## config.mk

```make
export PLATFORM = ihp-sg13g2
export DESIGN_NAME = lockout_timer
export DESIGN_NICKNAME = d
export VERILOG_FILES = /design/src/rtl/lockout_timer.sv
export SDC_FILE = /design/constraint.sdc
export NUM_CORES = 1
export LEC_CHECK = 0
export ABC_AREA = 1
export BUFFER_PORTS_ARGS = -buffer_cell sg13g2_buf_2
export CAP_MARGIN = 40
export CELL_PAD_IN_SITES_DETAIL_PLACEMENT = 1
export CELL_PAD_IN_SITES_GLOBAL_PLACEMENT = 1
export CORE_AREA = 18 18 117 120
export DETAILED_ROUTE_END_ITERATION = 12
export DIE_AREA = 0 0 135 138
export PLACE_DENSITY_LB_ADDON = 0.1
export SYNTH_ARGS = -nofsm -noshare
export SYNTH_HDL_FRONTEND = slang
export SYNTH_SLANG_ARGS = --single-unit
```

## constraint.sdc

```tcl
create_clock -name clk -period 1.9 [get_ports clk]
set_input_delay 0.095 -clock clk [delete_from_list [all_inputs] [get_ports clk]]
set_output_delay 0.095 -clock clk [all_outputs]
set_load 0.01 [all_outputs]
```

## src/rtl/lockout_timer.sv

```systemverilog
// lockout_timer: counts consecutive wrong-password results and enforces a timed lockout
// Ports: clk/system_reset_n (async, active-low); correct_password, incorrect_password,
//   sleep are levels whose rising edges are events; lockout is high during a lockout,
//   end_sleep pulses one cycle when it ends; fail_count is the consecutive-failure
//   count; lock_level is the escalation level.
// Optional: define LOCKOUT_ESCALATE_EN to double the lockout length on each
//   successive lockout (1x, 2x, 4x, 4x ...); otherwise lock_level is tied to 0.
module lockout_timer #(
  parameter int MAX_FAILS   = 3,
  parameter int LOCK_CYCLES = 250000000,
  parameter int CNT_W       = 30
) (
  input  logic       clk,
  input  logic       system_reset_n,
  input  logic       correct_password,
  input  logic       incorrect_password,
  input  logic       sleep,
  output logic       lockout,
  output logic       end_sleep,
  output logic [3:0] fail_count,
  output logic [1:0] lock_level
);
  typedef enum logic [1:0] {IDLE, LOCKED, RELEASE} state_t;
  localparam logic [3:0]       MAX_FC = 4'(MAX_FAILS);
  localparam logic [CNT_W-1:0] BASE   = CNT_W'(LOCK_CYCLES);
  state_t           state_q, state_d;
  logic             corr_q, inc_q, slp_q;
  logic             corr_ev, inc_ev, slp_ev, enter;
  logic [3:0]       fail_count_q, fail_count_d;
  logic [CNT_W-1:0] cnt_q, cnt_d;
  logic             lockout_q, lockout_d, end_sleep_q, end_sleep_d;
  logic [1:0]       lvl_q;
  assign corr_ev = correct_password & ~corr_q;
  assign inc_ev  = incorrect_password & ~inc_q;
  assign slp_ev  = sleep & ~slp_q;
  always_comb begin
    state_d      = state_q;
    fail_count_d = fail_count_q;
    cnt_d        = cnt_q;
    enter        = 1'b0;
    unique case (state_q)
      IDLE: begin
        if (slp_ev) enter = 1'b1;
        else if (corr_ev) fail_count_d = 4'd0;
        else if (inc_ev) begin
          fail_count_d = fail_count_q + 4'd1;
          enter        = (fail_count_q + 4'd1) == MAX_FC;
        end
      end
      LOCKED: begin
        if (cnt_q == '0) begin
          state_d      = RELEASE;
          fail_count_d = 4'd0;
        end else cnt_d = cnt_q - CNT_W'(1);
      end
      RELEASE: begin
        state_d      = IDLE;
        fail_count_d = 4'd0;
      end
      default: state_d = IDLE;
    endcase
    // load uses the level in force before this entry's escalation
    if (enter) begin
      state_d = LOCKED;
      cnt_d   = (BASE << lvl_q) - CNT_W'(1);
    end
    lockout_d   = state_d == LOCKED;
    end_sleep_d = state_d == RELEASE;
  end
  always_ff @(posedge clk or negedge system_reset_n) begin
    if (!system_reset_n) begin
      state_q      <= IDLE;
      corr_q       <= 1'b0;
      inc_q        <= 1'b0;
      slp_q        <= 1'b0;
      fail_count_q <= 4'd0;
      cnt_q        <= '0;
      lockout_q    <= 1'b0;
      end_sleep_q  <= 1'b0;
    end else begin
      state_q      <= state_d;
      corr_q       <= correct_password;
      inc_q        <= incorrect_password;
      slp_q        <= sleep;
      fail_count_q <= fail_count_d;
      cnt_q        <= cnt_d;
      lockout_q    <= lockout_d;
      end_sleep_q  <= end_sleep_d;
    end
  end
`ifdef LOCKOUT_ESCALATE_EN
  logic [1:0] lvl_d;
  always_comb begin
    lvl_d = lvl_q;
    if (state_q == IDLE && !slp_ev && corr_ev) lvl_d = 2'd0;
    else if (enter && lvl_q != 2'd2) lvl_d = lvl_q + 2'd1;
  end
  always_ff @(posedge clk or negedge system_reset_n) begin
    if (!system_reset_n) lvl_q <= 2'd0;
    else lvl_q <= lvl_d;
  end
`else
  assign lvl_q = 2'd0;
`endif
  assign lockout    = lockout_q;
  assign end_sleep  = end_sleep_q;
  assign fail_count = fail_count_q;
  assign lock_level = lvl_q;
endmodule
```

==> results of run 1 <==
[report_power, final]
| part | internal, mW | switching, mW |
|---|---|---|
| Sequential | 1.04 | 0.000474 |
| Clock | 0.205 | 0.206 |
| Combinational | 0.00902 | 0.0155 |
| Total | 1.25 | 0.222 |
[worst min-delay path by stage]
| stage | slack, ns | to | depth (start not counted) |
|---|---|---|---|
| detailed placement | 0.19 | corr_q | 1 |
| finish | 0.07 | cnt_q[24] | 1 |
| global placement | 0.19 | corr_q | 1 |
| CTS | 0.06 | cnt_q[24] | 1 |
| global route | 0.05 | cnt_q[24] | 1 |
| floorplan | 0.13 | corr_q | 0 |
[timing repair]
action                     CTS  global route
hold buffers                 3             0
hold endpoints to repair     3             0
gates resized for setup      2            63
pin swaps                    1            15
cloned                       0             0
setup buffers                3            33
setup endpoints to repair   15            36
[through the flow]
stage                     worst slack, ns  area (sq um)  std cells  TNS [ns]  utilization [%]
after floorplan                   -0.0814          4040        290    -0.884                -
after global placement           0.000679          4330        327         0             44.7
after detailed placement          -0.0149          4330        327   -0.0621             44.7
after CTS                         0.00208          4580        348         0             47.4
after global routing               -0.319          5170        379     -7.00             53.5
final                             -0.0941          5170        379    -0.216             53.5
[state kept, by name (all words and copies together) (netlist names)]
register	flops
fail_count	4
end_sleep	1
cnt_q	30
lockout	1
inc_q	1
slp_q	1
corr_q	1
[critical path, delay by kind of cell (launching register included)]
family / cells / cell delay [ns]
buf+inv: 18 / 1.22
simple gates: 6 / 0.43
flops: 1 / 0.21
[cells in the mapped netlist]
library cell	instances	area [sq um]
dfrbpq_1	39	1910
nor4_1	4	43.5
buf_4	2	29.0
buf_1	8	58.1
a22oi_1	2	21.7
nor2b_1	2	18.1
tielo	1	7.26
nand3b_1	1	12.7
xnor2_1	5	72.6
inv_1	29	158
nor2_2	1	10.9
nor3_1	5	45.4
nand2_2	1	10.9
nor2_1	19	138
a21oi_1	6	54.4
nand2b_1	6	54.4
nand3_1	56	508
a21o_1	1	12.7
nor3_2	5	81.6
buf_2	2	18.1
nand2_1	78	566
nand4_1	4	43.5
o21ai_1	7	63.5
xor2_1	5	72.6
[cell families (layout without fill, tap and decap cells)]
kind of cell	after synthesis	in the layout	share of synthesized area, %
flops	39	39	47.6
buf+inv	41	130	6.56
other cells	1	2	0.181
compound gates	16	16	3.80
xor+xnor	10	10	3.62
simple gates	182	182	38.2
[per-layer routing]
layer / vias to the layer above / GRT usage (%)
Metal5: - / 0
Metal2: 975 / 14.4
Metal1: 1153 / -
Metal4: 0 / 0
Metal3: 25 / 9.65
[final cells by class]
class | instances | area (sq um)
flip-flops and latches | 39 | 1910
clock inverters | 1 | 5.44
repair buffers | 86 | 947
multi-input cells | 208 | 1960
tie cells | 2 | 14.5
inverters | 29 | 163
clock buffers | 14 | 167
fillers | 678 | 4500
==> flow_summary.ini, run 1 <==
[place]
port_buffers = 10
hpwl_mm = 5.70
place.gp.congestion = 0.462

[floorplanning]
pin_count = 13
num_rows = 26
coreArea_sq_um = 9670
die-area_sq_um = 18600
die_height_um = 138
fp.dieW_um = 135
tapCellCount = 0
initial_core_util_pct = 41.5

[grt]
antenna_found_initial = 0
grt_pass1_vias = 2143
grt_max_degree = 9
track_usage_pct = 5.90
grt_overflow_total = 0
grt_pass1_wl_mm = 12.6

[worst_setup_path]
worstReg2RegStart = cnt_q[0]
critPathCaptureType = register
required_ns = 2.02
cp_max_fo = 4
worstSetupStartpoint = cnt_q[0]
ff2ff_setup_slack_ns = -0.09
cp-start-kind = register
crit_chain = nor2_2 -> buf_1 -> buf_1 -> buf_1 -> buf_1 -> buf_1 -> buf_1 -> buf_1 -> buf_1 -> buf_1 -> buf_1 -> buf_1 -> buf_1 -> buf_1 -> buf_1 -> buf_1 -> buf_1 -> buf_1 -> buf_2 -> nand3_1 -> nand2_1 -> nand3_1 -> nand2_1 -> nand2_1
worstSetupPathType = register to register
crit_path_max_incr_delay_ns = 0.21
worstSetupEndpoint = cnt_q[4]
rr_endpoint = cnt_q[4]
r2r_cells = 24
cp_slowest_cell = dfrbpq_2
crit_top_cell = buf_1
critPathArrivalTime_ns = 2.11

[clocking]
clk_latency_ns = 0.23
cts_buffer_depth = 2
cts_made_buffers = 9
cts_tree = built
cts_root_buf = buf_4
clock-sinks = 39
htreeDepth = 3
clkTransAtPathRegs_ns = 0.05

[layout]
diodes = 0
layout_commonest_cell = buf_1
drive_gt1_share_pct = 21.4
nNetsFinal = 380
final_cell_mix = buf_1 (61), nand3_1 (56), nand2_1 (51)
area_delta_synth_final_pct = 28.9

[sta]
hold_viol_final = 0
max_freq_ghz = 0.501
period_minus_slack_ns = 1.99
setup_ws_ns = -0.0941
fin_crit_sh_pct = 105
worstMarginPinSlew_ns = 0.266
worst_clock_skew_ns = 0.00831
finalMaxSlewViolations = 0
relSlewSlack_pct = 89.4
drv_fanout = 0
setup_violations = 10
hold_slack_ns = 0.0673
rsz0062_at_grt = yes

[pwr]
finalPower_mw = 1.47
p_leak_nw = 276
cellPowerDensity_nw_per_um2 = 285
max-vdd-ir-drop_mv = 3.18

[yosys]
synthCells = 289
ys_seq_elements = 39
syn-cell-area_sq_um = 4010
synth_cell_types = 24
synth_warnings = 1
ys_seq_area_share_pct = 47.6
avgSynthCellArea_sq_um = 13.9

[route]
firstDrtPassIters = 4
metal2Wirelength_mm = 4.73
ant_nets = 0
wl_metal3_mm = 3.62
top_layer = Metal4
wl_metal4_um = 203
drt_iter0_drc = 146
viasPerCell = 5.68
route.vias.total = 2153
routedWlPerCell_um = 22.6
drt_wl_total_mm = 8.56
drcViolationCount = 0

[outcome]
violations = setup timing
status = finished with violations

[flow_run]
cap_violations = 0

[worst_hold_path]
hp-class = input port to asynchronous set/reset pin
Note: power is estimated with default switching activity, not from simulation.
==> run 2: changes to the inputs <==
--- a/config.mk
+++ b/config.mk
@@ -10,9 +10,10 @@
 export CAP_MARGIN = 40
 export CELL_PAD_IN_SITES_DETAIL_PLACEMENT = 1
 export CELL_PAD_IN_SITES_GLOBAL_PLACEMENT = 1
-export CORE_AREA = 18 18 117 120
+export CORE_AREA = 18 18 108 111
 export DETAILED_ROUTE_END_ITERATION = 12
-export DIE_AREA = 0 0 135 138
+export DIE_AREA = 0 0 126 129
+export HOLD_SLACK_MARGIN = 0.03
 export PLACE_DENSITY_LB_ADDON = 0.1
 export SYNTH_ARGS = -nofsm -noshare
 export SYNTH_HDL_FRONTEND = slang
==> constraint.sdc (replaced) <==
create_clock -name clk -period 2.6 [get_ports clk]
set_input_delay 0.13 -clock clk [delete_from_list [all_inputs] [get_ports clk]]
set_output_delay 0.13 -clock clk [all_outputs]
set_load 0.01 [all_outputs]
==> run 2 against run 1 <==
The run now ends clean; combinational power down 29%; total power down 30%; first-iteration DRC count down 55%.
==> flow_summary.ini, run 2 (same netlist as run 1, synthesis figures left out) <==
[outcome]
status = finished clean

[floorplanning]
tapCellCount = 0
die_height_um = 129
num_rows = 24
coreArea_sq_um = 8140
pin_count = 13
fp.dieW_um = 126
initial_core_util_pct = 49.3
die-area_sq_um = 16300

[sta]
relSlewSlack_pct = 86.1
setup_ws_ns = 0.264
finalMaxSlewViolations = 0
hold_viol_final = 0
worstMarginPinSlew_ns = 0.349
period_minus_slack_ns = 2.34
tns_ns = 0
hold_slack_ns = 0.116
fin_crit_sh_pct = 89.9
setup_violations = 0
max_freq_ghz = 0.428
worst_clock_skew_ns = 0.00480
drv_fanout = 0

[pwr]
finalPower_mw = 1.04
cellPowerDensity_nw_per_um2 = 237
p_leak_nw = 218
max-vdd-ir-drop_mv = 1.91

[grt]
antenna_found_initial = 0
grt_pass1_vias = 2037
grt_pass1_wl_mm = 11.8
grt_overflow_total = 0
grt_max_degree = 9
track_usage_pct = 6.45

[layout]
nNetsFinal = 333
drive_gt1_share_pct = 7.95
multi_input_area_sq_um = 1830
final_cell_mix = nand2_1 (78), nand3_1 (56), dfrbpq_1 (39)
stdcell_count = 327
layout_commonest_cell = nand2_1
top_register = cnt_q
diodes = 0
final_core_utilization_pct = 53.8
largest_register_ffs = 30
regArea_sq_um = 1910
n_fill_cell = 600
area_delta_synth_final_pct = 9.14
fin_area_sq_um = 4380

[place]
pre_cts_ws_ns = 0.242
place.gp.congestion = 0.457
dp_cells = 312
detailed_place.area_sq_um = 4180
port_buffers = 10
hpwl_mm = 5.43

[worst_setup_path]
ff2ff_setup_slack_ns = 0.26
worstSetupEndpoint = cnt_q[17]
critPathCaptureType = register
worstSetupStartpoint = cnt_q[0]
cp_max_fo = 8
worstSetupPathType = register to register
cp-start-kind = register
required_ns = 2.71
r2r_cells = 13
rr_endpoint = cnt_q[17]
critPathArrivalTime_ns = 2.45
worstReg2RegStart = cnt_q[0]

[clocking]
cts_buffer_depth = 2
cts_made_buffers = 9
clock-sinks = 39
htreeDepth = 3
cts_tree = built
clk_latency_ns = 0.22
cts_root_buf = buf_4
clkTransAtPathRegs_ns = 0.04

[route]
drt_iter0_drc = 65
drcViolationCount = 0
routedWlPerCell_um = 21.3
ant_nets = 0
viasPerCell = 5.86
route.vias.total = 1917
firstDrtPassIters = 4
drt_wl_total_mm = 6.98

[flow_run]
cap_violations = 0

[worst_hold_path]
hp-class = input port to asynchronous set/reset pin
## run 2: where the power goes
part | internal [mW] | switching (mW)
Clock | 0.128 | 0.135
Sequential | 0.757 | 0.000395
Combinational | 0.00638 | 0.0108
## run 2: what timing repair did
item,in CTS,in global routing
hold endpoints to repair,3,0
setup buffers,0,2
setup endpoints to repair,0,13
hold buffers,3,0
resized for setup,0,0
## run 2: area by class of cell
class	instances	area share, %
clock inverters	1	0.124
repair buffers	39	7.50
inverters	29	3.61
flip-flops and latches	39	43.6
clock buffers	9	2.98
multi-input cells	208	41.8
tie cells	2	0.332
## run 2: worst max-delay path, stage by stage (launching register included)
cell and delay (ns):
dfrbpq_1 0.21, nor2_2 0.11, nand4_1 0.25, nor3_2 0.20
nand4_1 0.23, nor3_2 0.12, nand4_1 0.22, nor3_2 0.15
nand4_1 0.14, nand2_1 0.18, nand2_2 0.13, buf_1 0.17
nand2_1 0.06, nand2_1 0.05
## run 2: worst min-delay path by stage
stage                     depth (start not counted)        end             start
final                                             1  cnt_q[29]    system_reset_n
after global routing                              1  cnt_q[27]    system_reset_n
after CTS                                         1  cnt_q[27]    system_reset_n
after detailed placement                          1     corr_q  correct_password
after global placement                            1     corr_q  correct_password
after floorplan                                   0     corr_q  correct_password
## run 2: metal layers
metal,GRT usage (%),routed length (um)
Metal5,0,0
Metal4,0,23
Metal3,10.4,3220
Metal2,16.2,3740
